[src/rtl/wb_arb_pkg.sv]
// Shared types for the writeback arbiter: handshake state encodings and the
// helper that sizes channel-index fields.
package wb_arb_pkg;

  typedef enum logic {U_IDLE, U_ACK} u_state_t;

  typedef enum logic [1:0] {D_IDLE, D_REQ, D_REL} d_state_t;

  localparam int MIN_IDX_W = 1;

  // A single-channel build still needs a 1-bit index field.
  function automatic int chIdxW(input int n);
    return (n > 1) ? $clog2(n) : MIN_IDX_W;
  endfunction

endpackage

[src/rtl/wb_arbiter_fifo.sv]
// Per-channel synchronous queue: the head is always visible on o_data, and a
// push into a full queue is refused even when a pop happens in the same cycle.
module hs_fifo #(
  parameter int DATA_W = 20,
  parameter int DEPTH  = 2
) (
  input  logic                   clk,
  input  logic                   rst,
  input  logic                   i_push,
  input  logic                   i_pop,
  input  logic [DATA_W-1:0]      i_data,
  output logic [DATA_W-1:0]      o_data,
  output logic                   o_full,
  output logic                   o_empty,
  output logic [$clog2(DEPTH):0] o_count
);

  localparam int PTR_W = $clog2(DEPTH);
  localparam int CNT_W = $clog2(DEPTH) + 1;

  logic [DATA_W-1:0] r_mem [DEPTH];
  logic [PTR_W-1:0]  r_wrPtr;
  logic [PTR_W-1:0]  r_rdPtr;
  logic [CNT_W-1:0]  r_count;
  logic              w_doPush;
  logic              w_doPop;

  assign o_full   = (r_count == CNT_W'(DEPTH));
  assign o_empty  = (r_count == '0);
  assign o_count  = r_count;
  assign o_data   = r_mem[r_rdPtr];
  assign w_doPush = i_push && !o_full;
  assign w_doPop  = i_pop && !o_empty;

  // DEPTH is a power of two, so the pointers wrap by plain overflow.
  always_ff @(posedge clk) begin
    if (rst) begin
      r_wrPtr <= '0;
      r_rdPtr <= '0;
      r_count <= '0;
    end else begin
      if (w_doPush) r_wrPtr <= r_wrPtr + 1'b1;
      if (w_doPop)  r_rdPtr <= r_rdPtr + 1'b1;
      case ({w_doPush, w_doPop})
        2'b10:   r_count <= r_count + 1'b1;
        2'b01:   r_count <= r_count - 1'b1;
        default: r_count <= r_count;
      endcase
    end
  end

  always_ff @(posedge clk) begin
    if (w_doPush) r_mem[r_wrPtr] <= i_data;
  end

endmodule

[src/rtl/wb_arbiter.sv]
// Writeback arbiter: per-channel four-phase producers feed queues that a
// round-robin grant drains into one four-phase register-file write port.
module wb_arbiter import wb_arb_pkg::*; #(
  parameter int NUM_CH     = 2,
  parameter int DATA_W     = 16,
  parameter int ADDR_W     = 4,
  parameter int FIFO_DEPTH = 2,
  parameter int DROP_R0    = 1
) (
  input  logic                       clk,
  input  logic                       rst,
  input  logic [NUM_CH-1:0]          ch_req,
  output logic [NUM_CH-1:0]          ch_ack,
  input  logic [NUM_CH*ADDR_W-1:0]   ch_addr,
  input  logic [NUM_CH*DATA_W-1:0]   ch_data,
  output logic [NUM_CH-1:0]          ch_full,
  output logic                       rf_req,
  input  logic                       rf_ack,
  output logic                       rf_we,
  output logic [ADDR_W-1:0]          rf_addr,
  output logic [DATA_W-1:0]          rf_data,
  output logic [chIdxW(NUM_CH)-1:0]  rf_ch,
  output logic                       proto_err
);

  localparam int CH_W  = chIdxW(NUM_CH);
  localparam int ENT_W = ADDR_W + DATA_W;
  localparam int CNT_W = $clog2(FIFO_DEPTH) + 1;

  u_state_t          r_uState [NUM_CH];
  logic [NUM_CH-1:0] r_ack;
  logic [NUM_CH-1:0] r_reqPrev;
  logic [NUM_CH-1:0] w_uIdle;
  logic [NUM_CH-1:0] w_push;
  logic [NUM_CH-1:0] w_pop;
  logic [NUM_CH-1:0] w_full;
  logic [NUM_CH-1:0] w_empty;
  logic [ENT_W-1:0]  w_head  [NUM_CH];
  logic [CNT_W-1:0]  w_count [NUM_CH];

  d_state_t          r_dState;
  logic [CH_W-1:0]   r_rr;
  logic [CH_W-1:0]   r_grant;
  logic              r_rfReq;
  logic [ADDR_W-1:0] r_rfAddr;
  logic [DATA_W-1:0] r_rfData;
  logic              r_protoErr;

  logic              w_found;
  logic [CH_W-1:0]   w_grantIdx;
  logic [CH_W-1:0]   w_cand;
  logic [ADDR_W-1:0] w_headAddr;
  logic [DATA_W-1:0] w_headData;
  logic              w_dropHead;
  logic              w_ackErr;
  logic              w_reqErr;

  for (genvar g = 0; g < NUM_CH; g++) begin : g_ch
    hs_fifo #(
      .DATA_W (ENT_W),
      .DEPTH  (FIFO_DEPTH)
    ) u_fifo (
      .clk     (clk),
      .rst     (rst),
      .i_push  (w_push[g]),
      .i_pop   (w_pop[g]),
      .i_data  ({ch_addr[g*ADDR_W +: ADDR_W], ch_data[g*DATA_W +: DATA_W]}),
      .o_data  (w_head[g]),
      .o_full  (w_full[g]),
      .o_empty (w_empty[g]),
      .o_count (w_count[g])
    );

    assign w_uIdle[g] = (r_uState[g] == U_IDLE);
    assign w_push[g]  = w_uIdle[g] && ch_req[g] && !w_full[g];
    assign ch_full[g] = (w_count[g] == CNT_W'(FIFO_DEPTH));
  end

  // Upstream: one push per handshake, ack held until the producer releases.
  always_ff @(posedge clk) begin
    if (rst) begin
      for (int i = 0; i < NUM_CH; i++) r_uState[i] <= U_IDLE;
      r_ack     <= '0;
      r_reqPrev <= '0;
    end else begin
      r_reqPrev <= ch_req;
      for (int i = 0; i < NUM_CH; i++) begin
        case (r_uState[i])
          U_IDLE: if (w_push[i]) begin
            r_uState[i] <= U_ACK;
            r_ack[i]    <= 1'b1;
          end
          U_ACK: if (!ch_req[i]) begin
            r_uState[i] <= U_IDLE;
            r_ack[i]    <= 1'b0;
          end
        endcase
      end
    end
  end

  // Round-robin search starts one past the last granted channel.
  always_comb begin
    w_found    = 1'b0;
    w_grantIdx = '0;
    w_cand     = '0;
    for (int k = 1; k <= NUM_CH; k++) begin
      w_cand = CH_W'((int'(r_rr) + k) % NUM_CH);
      if (!w_found && !w_empty[w_cand]) begin
        w_found    = 1'b1;
        w_grantIdx = w_cand;
      end
    end
  end

  assign w_headAddr = w_head[w_grantIdx][ENT_W-1 -: ADDR_W];
  assign w_headData = w_head[w_grantIdx][DATA_W-1:0];
  assign w_dropHead = (DROP_R0 != 0) && (r_dState == D_IDLE) && w_found &&
                      (w_headAddr == '0);

  always_comb begin
    w_pop = '0;
    if (w_dropHead) begin
      w_pop[w_grantIdx] = 1'b1;
    end else if (r_dState == D_REQ && rf_ack) begin
      w_pop[r_grant] = 1'b1;
    end
  end

  assign w_ackErr = (r_dState == D_IDLE) && rf_ack;
  assign w_reqErr = |(r_reqPrev & ~ch_req & w_uIdle & r_ack);

  // Downstream: the queue entry is popped only once the register file acks.
  always_ff @(posedge clk) begin
    if (rst) begin
      r_dState   <= D_IDLE;
      r_rr       <= CH_W'(NUM_CH - 1);
      r_grant    <= '0;
      r_rfReq    <= 1'b0;
      r_rfAddr   <= '0;
      r_rfData   <= '0;
      r_protoErr <= 1'b0;
    end else begin
      if (w_ackErr || w_reqErr) r_protoErr <= 1'b1;
      case (r_dState)
        D_IDLE: if (w_found) begin
          r_rr <= w_grantIdx;
          if (!w_dropHead) begin
            r_grant  <= w_grantIdx;
            r_rfAddr <= w_headAddr;
            r_rfData <= w_headData;
            r_rfReq  <= 1'b1;
            r_dState <= D_REQ;
          end
        end
        D_REQ: if (rf_ack) begin
          r_rfReq  <= 1'b0;
          r_dState <= D_REL;
        end
        D_REL: if (!rf_ack) r_dState <= D_IDLE;
        default: r_dState <= D_IDLE;
      endcase
    end
  end

  assign ch_ack    = r_ack;
  assign rf_req    = r_rfReq;
  assign rf_we     = r_rfReq;
  assign rf_addr   = r_rfAddr;
  assign rf_data   = r_rfData;
  assign rf_ch     = r_grant;
  assign proto_err = r_protoErr;

endmodule
[config.mk]
export PLATFORM = asap7
export DESIGN_NAME = wb_arbiter
export DESIGN_NICKNAME = d
export VERILOG_FILES = /design/src/rtl/wb_arb_pkg.sv /design/src/rtl/wb_arbiter_fifo.sv /design/src/rtl/wb_arbiter.sv
export SDC_FILE = /design/constraint.sdc
export NUM_CORES = 1
export LEC_CHECK = 0
export BUFFER_PORTS_ARGS = -buffer_cell BUFx2_ASAP7_75t_R
export CORE_MARGIN = 0.5
export CORE_UTILIZATION = 46
export CORNER = TC
export CTS_CLUSTER_DIAMETER = 40
export DETAILED_ROUTE_END_ITERATION = 6
export PLACE_DENSITY_LB_ADDON = 0.12
export SLEW_MARGIN = 20
export SYNTH_ARGS = -nofsm -noshare
export SYNTH_HDL_FRONTEND = slang
export SYNTH_SLANG_ARGS = --single-unit
[constraint.sdc]
# times in ps, capacitances in fF
create_clock -name clk -period 730 [get_ports clk]
set_input_delay 219 -clock clk [delete_from_list [all_inputs] [get_ports clk]]
set_output_delay 219 -clock clk [all_outputs]
set_load 2 [all_outputs]
==> results of run 1 <==
## synth_stat cells (all sizes together)
| cell type | number | area, um2 |
|---|---|---|
| XNOR2 | 3 | 0.481 |
| OA211 | 54 | 6.30 |
| OR3 | 4 | 0.350 |
| AND3 | 4 | 0.350 |
| XOR2 | 1 | 0.160 |
| NOR2 | 65 | 5.74 |
| AND5 | 2 | 0.233 |
| AOI21 | 2 | 0.233 |
| AO22 | 2 | 0.262 |
| OAI21 | 7 | 0.816 |
| OR2 | 2 | 0.175 |
| BUF | 39 | 3.12 |
| AO21 | 75 | 6.58 |
| INV | 75 | 3.31 |
| NAND2 | 63 | 5.63 |
| DFFHQN | 122 | 35.6 |
| AO33 | 1 | 0.146 |
| AND2 | 19 | 1.72 |
| AO221 | 4 | 0.583 |
| OR5 | 1 | 0.117 |
| OA21 | 28 | 2.86 |
| OR4 | 20 | 2.04 |
| AO32 | 4 | 0.467 |
| AND4 | 5 | 0.510 |
| AOI211 | 1 | 0.175 |
## where the power goes
group	total [mW]	internal [mW]	switching, mW	leakage, nW
Clock	0.229	0.149	0.0793	8.01
Sequential	0.344	0.302	0.0419	27.8
Combinational	0.237	0.124	0.113	38.9
Total	0.810	0.575	0.235	74.7
## critical path: cells and delay by family, from the launching register on
family | cells | cell delay, ps
flops | 1 | 75
simple gates | 1 | 40
buf+inv | 2 | 53
## per-layer routing
layer  wire, um  global-route usage
M7            0                   0
M6            0                   0
M5           41              0.0278
M4           92              0.0285
M3          689               0.179
M2          589               0.213
## placed cells by master, fill, tap and decap left out, types with 5 or more instances in the layout
master | Yosys | final
AND2x2 | 18 | 18
AND4x1 | 5 | 5
AO21x1 | 74 | 74
BUFx10 | 0 | 20
BUFx2 | 28 | 75
BUFx4f | 0 | 5
DFFHQNx1 | 122 | 122
INVx1 | 73 | 73
NAND2x1 | 61 | 61
NOR2x1 | 64 | 64
OA211x2 | 54 | 54
OA21x2 | 28 | 28
OAI21x1 | 7 | 7
OR4x1 | 20 | 20
## state kept, by name, summed over array words and instances (netlist names), named ones only
name                 count
g_ch.u_fifo.r_rdPtr      2
g_ch.u_fifo.r_wrPtr      2
ch_ack                   2
proto_err                1
g_ch.u_fifo.r_mem       80
r_reqPrev                2
g_ch.u_fifo.o_count      4
rf_ch                    1
r_uState                 2
rf_data                 16
rf_addr                  4
r_rr                     1
r_dState                 2
rf_req                   1
## final timing paths
| check | from | to | slack [ps] | cells past startpoint |
|---|---|---|---|---|
| max | g_ch[0].u_fifo.o_count[0]$_SDFFE_PP0P_ | ch_full[0] | 261 | 3 |
| min | g_ch[0].u_fifo.r_mem[1][11]$_DFFE_PP_ | g_ch[0].u_fifo.r_mem[1][11]$_DFFE_PP_ | 68 | 2 |
| max reg2reg | register | rf_data[3]$_SDFFE_PP0P_ | 354 | 5 |
| min reg2reg | g_ch[0].u_fifo.r_mem[1][11]$_DFFE_PP_ | g_ch[0].u_fifo.r_mem[1][11]$_DFFE_PP_ | 68 | 2 |
## kinds of logic after synthesis
group | count (synthesis) | share of synthesized area
AND/OR/NAND/NOR | 185 | 0.216
AO/OA/AOI/OAI | 178 | 0.236
flip-flops | 122 | 0.457
buffers and inverters | 114 | 0.0825
XOR/XNOR | 4 | 0.00823
## layout make-up
type,count,share of cell area
multi-input combinational,367,0.405
sequential,122,0.402
clock buffer,30,0.0612
timing repair buffer,74,0.0612
inverter,75,0.0374
tap,96,0.0316
clock inverter,2,0.00165
## stage by stage
step,std cells,area (um2),total power [mW],util
after global placement,734,83.0,0.585,0.494
after global routing,766,88.6,0.835,0.528
final,766,88.6,0.810,0.528
after CTS,766,88.6,0.814,0.528
after detailed placement,734,83.0,0.587,0.494
after floorplan,603,77.9,0.552,-
==> run summary, run 1 <==
======================================================================================
Result of the run .......................................................    completed
Endpoints failing hold ..................................................            0
Clock tree sinks ........................................................          122
Detailed-route DRC error count ..........................................            0
CTS tree ................................................................         done
Max Fclk ................................................................     2.13 GHz
Largest buffer count on any clock path ..................................            2
Type of origin of the critical path .....................................     register
Final cycle utilization of the critical path ............................        0.643
Syn avg cell area .......................................................    0.129 um2
Max cap viols ...........................................................            0
Slack of the critical path ..............................................       261 ps
Number of antenna repair diodes .........................................            0
Total iterations of the first detailed-routing run ......................            5
Layout overhead on the synthesized area .................................        13.7%
Actual transition at the worst max-transition pin .......................       230 ps
Total of cells resized after clock tree synthesis .......................            0
Setup Buffers After CTS .................................................            0
Count of state elements after synthesis .................................          122
# hold bufs at CTS ......................................................            0
Normalized max-slew margin ..............................................        0.283
Worst path max stage delay ..............................................        75 ps
Worst slack at placement ................................................       238 ps
Global-route congestion overflow total ..................................            0
Maximum fanout along the worst path .....................................            7
Ordered cell list for the critical path ................................. NAND2x1 > INVx1 > BUFx2
Setup skew after layout .................................................      4.81 ps
Required time of the critical path ......................................       511 ps
Clock transition at path regs ...........................................        14 ps
GR Util All Layers ......................................................       0.0918
Worst hold margin .......................................................      68.2 ps
Number of buffers created by CTS ........................................           17
Crit path arrival time ..................................................       250 ps
Die Width ...............................................................      14.0 um
Power density cells .....................................................  9140 mW/mm2
Total of fill cells in the finished design ..............................          896
Source-to-sink clock delay at the later pin of the worst-skew pair ......        81 ps
CTS H-Tree Depth ........................................................            4
Portion of the post-synthesis area used by sequential elements ..........        0.457
Initial DRC Count .......................................................          161
Syn nets ................................................................          648
Maximum number of pins on one net before global-route repair ............           42
Syn Std Cell Area .......................................................     77.9 um2
Number of global-route vias before repair ...............................        4,784
Count of distinct cell types in the synthesized netlist .................           32
Antenna-violating nets left .............................................            0
Class of the most critical hold timing path ............................. register to register
Cell count after synthesis ..............................................          603
Setup CP Type ........................................................... register to primary output
Vertical die dimension ..................................................      14.0 um
Num ports ...............................................................           73
Detailed placement HPWL .................................................       984 um
Weighted congestion reported at the end of routability-driven placement .        0.543
Total routed wirelength .................................................      1410 um
CTS root buffer .........................................................        BUFx4
CP max-delay cell .......................................................     DFFHQNx1
Max-slew violations .....................................................            0
First-pass GRT wire length ..............................................      2270 um
Standard-cell row count .................................................           48
Count of warnings emitted by yosys ......................................            1
Core area ...............................................................      168 um2
Critical path endpoint category ......................................... primary output
Leak pwr ................................................................      74.7 nW
Number of nets in the finished design ...................................          702
RSZ-0062 raised after global routing ....................................        false
Average wire per standard cell ..........................................      1.84 um
VDD IR-drop max .........................................................      2.21 mV
Initial Utilization .....................................................        0.464
Count of vias placed by the detailed router .............................        5,179
Area taken by flip-flops and latches ....................................     35.6 um2
Final critical path time including I/O delays and setup .................       469 ps
Number of buffer cells added on primary ports ...........................           72
Number of failing setup endpoints in the final timing report ............            0
Avg Vias per Cell .......................................................         6.76
Total area of multi-input combinational cells ...........................     35.9 um2
Die area ................................................................      196 um2
Fraction of final layout cells sized beyond drive strength 1 ............        0.328
TNS Setup ...............................................................         0 ps
======================================================================================
Power figures use the tool's default switching activity.
==> inputs of run 2 (changes only) <==
- clock period: 730 -> 480 ps (I/O delays scaled with it)
==> run 2 against run 1 <==
Sequential power grew 52%. Combinational power grew 52%. Register-to-register slack worse by 230 ps. Die area unchanged. Setup slack got worse by 180 ps. Global-route usage is essentially flat. Power increased by 56%. Flip-flop and latch count unchanged. Sequential share of layout area is 0.39 points lower.
==> run summary, run 2 (synthesis gave the netlist of run 1 again) <==
======================================================================================
VDD IR-drop max .........................................................      3.58 mV   was 2.21 mV
Number of nets in the finished design ...................................          705   was 702
Core area ...............................................................      168 um2   unchanged
Post-Place Cell Area ....................................................     83.3 um2   was 83.0 um2
Global-route congestion overflow total ..................................            0   unchanged
Initial DRC Count .......................................................          111   was 161
Total area of multi-input combinational cells ...........................     35.9 um2   unchanged
Class of the most critical hold timing path ............................. register to register   unchanged
First-pass GRT wire length ..............................................      2280 um   was 2270 um
Die area ................................................................      196 um2   unchanged
Antenna-violating nets left .............................................            0   unchanged
Worst hold margin .......................................................      67.3 ps   was 68.2 ps
Ordered cell list for the critical path ................................. NAND2x1 > INVx1 > BUFx2   unchanged
Total routed wirelength .................................................      1390 um   was 1410 um
Number of buffer cells added on primary ports ...........................           72   unchanged
Vertical die dimension ..................................................      14.0 um   unchanged
RSZ-0062 raised after global routing ....................................        false   unchanged
Weighted congestion reported at the end of routability-driven placement .        0.534   was 0.543
Critical path endpoint category ......................................... primary output   unchanged
TNS Setup ...............................................................         0 ps   unchanged
Top cell family by delay on the critical path ...........................   flip-flops   unchanged
Final critical path time including I/O delays and setup .................       395 ps
Total of cells resized after clock tree synthesis .......................            0   unchanged
Critical Path Stages ....................................................            3   unchanged
Type of origin of the critical path .....................................     register   unchanged
Largest buffer count on any clock path ..................................            2   unchanged
Number of global-route vias before repair ...............................        4,865   was 4,784
Area taken by flip-flops and latches ....................................     35.6 um2   unchanged
Average wire per standard cell ..........................................      1.80 um   was 1.84 um
Clock transition at path regs ...........................................        15 ps   was 14 ps
GR Util All Layers ......................................................       0.0916   was 0.0918
Detailed placement HPWL .................................................       973 um   was 984 um
Total iterations of the first detailed-routing run ......................            4   was 5
Max Fclk ................................................................     2.53 GHz
# hold bufs at CTS ......................................................            0   unchanged
Setup CP Type ........................................................... register to primary output   unchanged
Number of failing setup endpoints in the final timing report ............            0   unchanged
Initial Utilization .....................................................        0.464   unchanged
Number of flip-flops under the largest register name ....................           80   unchanged
Required time of the critical path ......................................       336 ps   was 511 ps
CP max-delay cell .......................................................     DFFHQNx1   unchanged
Normalized max-slew margin ..............................................        0.396   was 0.283
Most frequent cells in the layout ....................................... 122 x DFFHQNx1, 74 x AO21x1, 73 x INVx1, 72 x BUFx2, 64 x NOR2x1   was 122 x DFFHQNx1, 75 x BUFx2, 74 x AO21x1, 73 x INVx1, 64 x NOR2x1
Count of vias placed by the detailed router .............................        5,109   was 5,179
Avg Vias per Cell .......................................................         6.64   was 6.76
Number of antenna repair diodes .........................................            0   unchanged
Num ports ...............................................................           73   unchanged
Crit path arrival time ..................................................       251 ps   was 250 ps
Die Width ...............................................................      14.0 um   unchanged
Source-to-sink clock delay at the later pin of the worst-skew pair ......        83 ps   was 81 ps
Maximum number of pins on one net before global-route repair ............           42   unchanged
Worst Path Buf+Inv ......................................................            2   unchanged
Maximum fanout along the worst path .....................................            7   unchanged
Setup Buffers After CTS .................................................            0   unchanged
Detailed-route DRC error count ..........................................            0   unchanged
Layout overhead on the synthesized area .................................        14.8%   was 13.7%
Power density cells ..................................................... 14,100 mW/mm2   was 9140 mW/mm2
Worst path max stage delay ..............................................        74 ps   was 75 ps
Fraction of final layout cells sized beyond drive strength 1 ............        0.331   was 0.328
Standard-cell row count .................................................           48   unchanged
Area of all placed cells without fillers ................................     89.5 um2   was 88.6 um2
Number of cells on the worst hold path ..................................            2   unchanged
Total of fill cells in the finished design ..............................          890   was 896
Post-layout utilization of the core .....................................        0.533   was 0.528
CTS H-Tree Depth ........................................................            4   unchanged
Number of buffers created by CTS ........................................           17   unchanged
Actual transition at the worst max-transition pin .......................       193 ps   was 230 ps
Final cycle utilization of the critical path ............................        0.823
Most flop-heavy register ................................................ g_ch.u_fifo.r_mem   unchanged
Most common cell after layout, fill and taps aside ......................     DFFHQNx1   unchanged
Setup skew after layout .................................................      5.64 ps   was 4.81 ps
Max cap viols ...........................................................            0   unchanged
Number of cells on the worst reg-to-reg path ............................            5   unchanged
Clock tree sinks ........................................................          122   unchanged
Result of the run .......................................................    completed   unchanged
Endpoints failing hold ..................................................            0   unchanged
CTS root buffer .........................................................        BUFx4   unchanged
CTS tree ................................................................         done   unchanged
Max-slew violations .....................................................            0   unchanged
Leak pwr ................................................................      76.3 nW   was 74.7 nW
======================================================================================
run 2: cell types whose count changed in the layout (fill, tap and decap cells not counted):
| cell | delta |
|---|---|
| BUFx10 | -1 |
| BUFx2 | -3 |
| BUFx24 | +2 |
| BUFx3 | +3 |
| BUFx4f | -4 |
| INVx3 | +1 |
| INVx5 | +3 |
| INVx6 | +2 |
run 2: path summary, 6_finish.rpt:
kind / end / slack (ps) / start
min reg2reg: rf_addr[0]$_SDFFE_PP0P_ / 67 / rf_addr[0]$_SDFFE_PP0P_
max: ch_full[0] / 85 / g_ch[0].u_fifo.o_count[0]$_SDFFE_PP0P_
min: rf_addr[0]$_SDFFE_PP0P_ / 67 / rf_addr[0]$_SDFFE_PP0P_
max reg2reg: rf_data[5]$_SDFFE_PP0P_ / 120 / g_ch[0].u_fifo.o_count[0]$_SDFFE_PP0P_
run 2: power breakdown:
group	internal [mW]	switching, mW	total (mW)
Combinational	0.189	0.171	0.360
Clock	0.246	0.135	0.382
Sequential	0.459	0.0634	0.522
Total	0.894	0.370	1.26
run 2: layer usage:
| metal | GRT usage | up-vias | wire, um |
|---|---|---|---|
| M3 | 0.184 | 196 | 698 |
| M6 | 0 | 0 | 0 |
| M7 | 0 | - | 0 |
| M4 | 0.0291 | 50 | 86 |
| M5 | 0.0290 | 0 | 39 |
| M1 | - | 2141 | - |
| M2 | 0.205 | 2722 | 564 |
run 2: layout make-up:
class                   count  area share
well taps                  96      0.0313
clock buffers              24      0.0605
repair buffers             77      0.0636
inverters                  75      0.0370
flip-flops and latches    122       0.398
multi-input cells         367       0.402
clock inverters             8     0.00847
run 2: metrics by stage:
step	instances	power [mW]	worst slack (ps)
after floorplan	603	0.840	181
after global placement	737	0.889	116
after detailed placement	737	0.893	115
after CTS	769	1.27	83.0
after global routing	769	1.30	71.7
final	769	1.26	84.8
run 2: tightest hold or removal path: stages, from the launching register on:
cell	delay, ps
DFFHQNx1	48
INVx1	10
AO32x1	23
==> inputs of run 3 (changes only) <==
- clock period: 480 -> 400 ps (I/O delays scaled with it)
==> run 3 against run 2 <==
Register-to-register slack worse by 65 ps. Count of clock-buffer cells in the layout up 4. Critical path type unchanged. Critical path depth up 1. Flip-flop and latch count unchanged. Sequential power up 20%. Non-clock buffer count up 4. Utilization about the same. Via count up 0.94%. Clock skew down 0.63 ps. Global-route usage down 0.11 points. Critical endpoint unchanged.
==> run summary, run 3 (synthesis gave the netlist of run 1 again) <==
======================================================================================
Result of the run .......................................................    completed   unchanged
Max-slew violations .....................................................            0   unchanged
Core area ...............................................................      168 um2   unchanged
GR Util All Layers ......................................................       0.0904   was 0.0916
Most flop-heavy register ................................................ g_ch.u_fifo.r_mem   unchanged
Worst path max stage delay ..............................................        64 ps   was 74 ps
Total of fill cells in the finished design ..............................          893   was 890
Weighted congestion reported at the end of routability-driven placement .        0.540   was 0.534
Power share of the clock group ..........................................        0.282   was 0.302
Critical path endpoint category ......................................... primary output   unchanged
CTS tree ................................................................         done   unchanged
Initial Utilization .....................................................        0.464   unchanged
Normalized max-slew margin ..............................................        0.657   was 0.396
Worst Path Buf+Inv ......................................................            3   was 2
Die area ................................................................      196 um2   unchanged
Number of buffer cells added on primary ports ...........................           72   unchanged
# hold bufs at CTS ......................................................            0   unchanged
VDD IR-drop max .........................................................      4.16 mV   was 3.58 mV
Number of placed cells counting well taps ...............................          741   was 737
Most frequent CP cell ...................................................        INVx1
Type of origin of the critical path .....................................     register   unchanged
Number of global-route vias before repair ...............................        4,874   was 4,865
Layout overhead on the synthesized area .................................        14.8%   about the same
Worst hold margin .......................................................      60.5 ps   was 67.3 ps
Setup Buffers After CTS .................................................            0   unchanged
Number of antenna repair diodes .........................................            0   unchanged
First-pass GRT wire length ..............................................      2240 um   was 2280 um
Global-route congestion overflow total ..................................            0   unchanged
Endpoints failing hold ..................................................            0   unchanged
Required time of the critical path ......................................       280 ps   was 336 ps
Slack of the critical path ..............................................      30.9 ps   was 84.8 ps
CTS root buffer .........................................................        BUFx4   unchanged
Post-layout utilization of the core .....................................        0.532   was 0.533
Number of nets in the finished design ...................................          709   was 705
Actual transition at the worst max-transition pin .......................       110 ps   was 193 ps
Worst slack at placement ................................................      58.3 ps   was 115 ps
Num ports ...............................................................           73   unchanged
Detailed-route DRC error count ..........................................            0   unchanged
Maximum fanout along the worst path .....................................            5   was 7
Total iterations of the first detailed-routing run ......................            4   unchanged
Most frequent cells in the layout ....................................... 122 x DFFHQNx1, 74 x AO21x1, 73 x INVx1, 72 x BUFx2, 64 x NOR2x1   unchanged
Final cycle utilization of the critical path ............................        0.923
Max Fclk ................................................................     2.71 GHz
Internal power ..........................................................      1.06 mW   was 894 uW
Clock transition at path regs ...........................................        14 ps   was 15 ps
Fin cells ...............................................................          771   was 769
Setup skew after layout .................................................      5.01 ps   was 5.64 ps
Flop pwr share ..........................................................        0.424   was 0.413
Most common cell after layout, fill and taps aside ......................     DFFHQNx1   unchanged
Count of vias placed by the detailed router .............................        5,157   was 5,109
Switching part of the total power .......................................        0.288   was 0.293
Ordered cell list for the critical path ................................. INVx1 > NAND2x1 > INVx1 > BUFx2   was NAND2x1 > INVx1 > BUFx2
Number of flip-flops under the largest register name ....................           80   unchanged
CP max-delay cell .......................................................     DFFHQNx1   unchanged
Largest buffer count on any clock path ..................................            2   unchanged
Antenna-violating nets left .............................................            0   unchanged
Top cell family by delay on the critical path ........................... buffers and inverters   was flip-flops
Leak pwr ................................................................      76.4 nW   was 76.3 nW
Standard-cell row count .................................................           48   unchanged
Max cap viols ...........................................................            0   unchanged
Average wire per standard cell ..........................................      1.80 um   about the same
Number of buffers created by CTS ........................................           17   unchanged
Crit path arrival time ..................................................       249 ps   was 251 ps
RSZ-0062 raised after global routing ....................................        false   unchanged
Post-Place Cell Area ....................................................     83.9 um2   was 83.3 um2
Area of all placed cells without fillers ................................     89.4 um2   was 89.5 um2
Class of the most critical hold timing path ............................. primary input to register   was register to register
Total routed wirelength .................................................      1390 um   about the same
Final critical path time including I/O delays and setup .................       369 ps
Total of cells resized after clock tree synthesis .......................            0   unchanged
Power density cells ..................................................... 16,600 mW/mm2   was 14,100 mW/mm2
Avg Vias per Cell .......................................................         6.69   was 6.64
Clock tree sinks ........................................................          122   unchanged
Die Width ...............................................................      14.0 um   unchanged
Vertical die dimension ..................................................      14.0 um   unchanged
CTS H-Tree Depth ........................................................            4   unchanged
Source-to-sink clock delay at the later pin of the worst-skew pair ......        82 ps   was 83 ps
Power spent charging and discharging nets ...............................       427 uW   was 370 uW
Detailed placement HPWL .................................................       985 um   was 973 um
Post-layout total power .................................................      1.48 mW   was 1.26 mW
Initial DRC Count .......................................................          134   was 111
Setup CP Type ........................................................... register to primary output   unchanged
Power share of the combinational group ..................................        0.294   was 0.285
TNS Setup ...............................................................         0 ps   unchanged
Fraction of final layout cells sized beyond drive strength 1 ............        0.333   was 0.331
Maximum number of pins on one net before global-route repair ............           42   unchanged
Number of failing setup endpoints in the final timing report ............            0   unchanged
======================================================================================
[run 3: changes by cell type in the layout (fill, tap and decap cells not counted), sizes merged]
cell	before	now
INV	83	77
BUF	101	109
[run 3: path summary, 6_finish.rpt]
| kind | start | end | slack, ps | depth (start not counted) |
|---|---|---|---|---|
| worst max-delay path | g_ch[0].u_fifo.o_count[1]$_SDFFE_PP0P_ | ch_full[0] | 31 | 4 |
| worst min-delay path | ch_data[21] | g_ch[1].u_fifo.r_mem[1][5]$_DFFE_PP_ | 60 | 2 |
| worst max register to register | g_ch[0].u_fifo.o_count[0]$_SDFFE_PP0P_ | rf_data[14]$_SDFFE_PP0P_ | 55 | 5 |
| worst min register to register | rf_addr[0]$_SDFFE_PP0P_ | rf_addr[0]$_SDFFE_PP0P_ | 67 | 2 |
[run 3: area by class of cell]
cell class	count	area, um2	area share
tap	96	2.80	0.0313
clock inverter	2	0.146	0.00163
timing repair buffer	81	6.27	0.0701
clock buffer	28	5.41	0.0605
multi-input combinational	367	35.9	0.402
sequential	122	35.6	0.398
inverter	75	3.31	0.0370
[run 3: worst reg2reg max path: cells and delay by family, from the launching register on]
| kind | cells | stage delay, ps |
|---|---|---|
| compound gates | 3 | 167 |
| flops | 1 | 73 |
| simple gates | 2 | 97 |
[run 3: power groups by stage]
stage / combinational [mW] / sequential, mW / clock, mW
CTS: 0.439 / 0.629 / 0.422
global placement: 0.433 / 0.639 / 0
detailed placement: 0.437 / 0.639 / 0
floorplan: 0.378 / 0.630 / 0
global route: 0.460 / 0.635 / 0.436
finish: 0.436 / 0.628 / 0.418
[run 3: layer usage]
| metal | up-vias | wire length [um] | track usage |
|---|---|---|---|
| M6 | 2 | 0 | 0 |
| M7 | - | 0 | 0 |
| M1 | 2147 | - | - |
| M4 | 51 | 90 | 0.0293 |
| M5 | 3 | 35 | 0.0299 |
| M2 | 2742 | 571 | 0.206 |
| M3 | 212 | 688 | 0.177 |
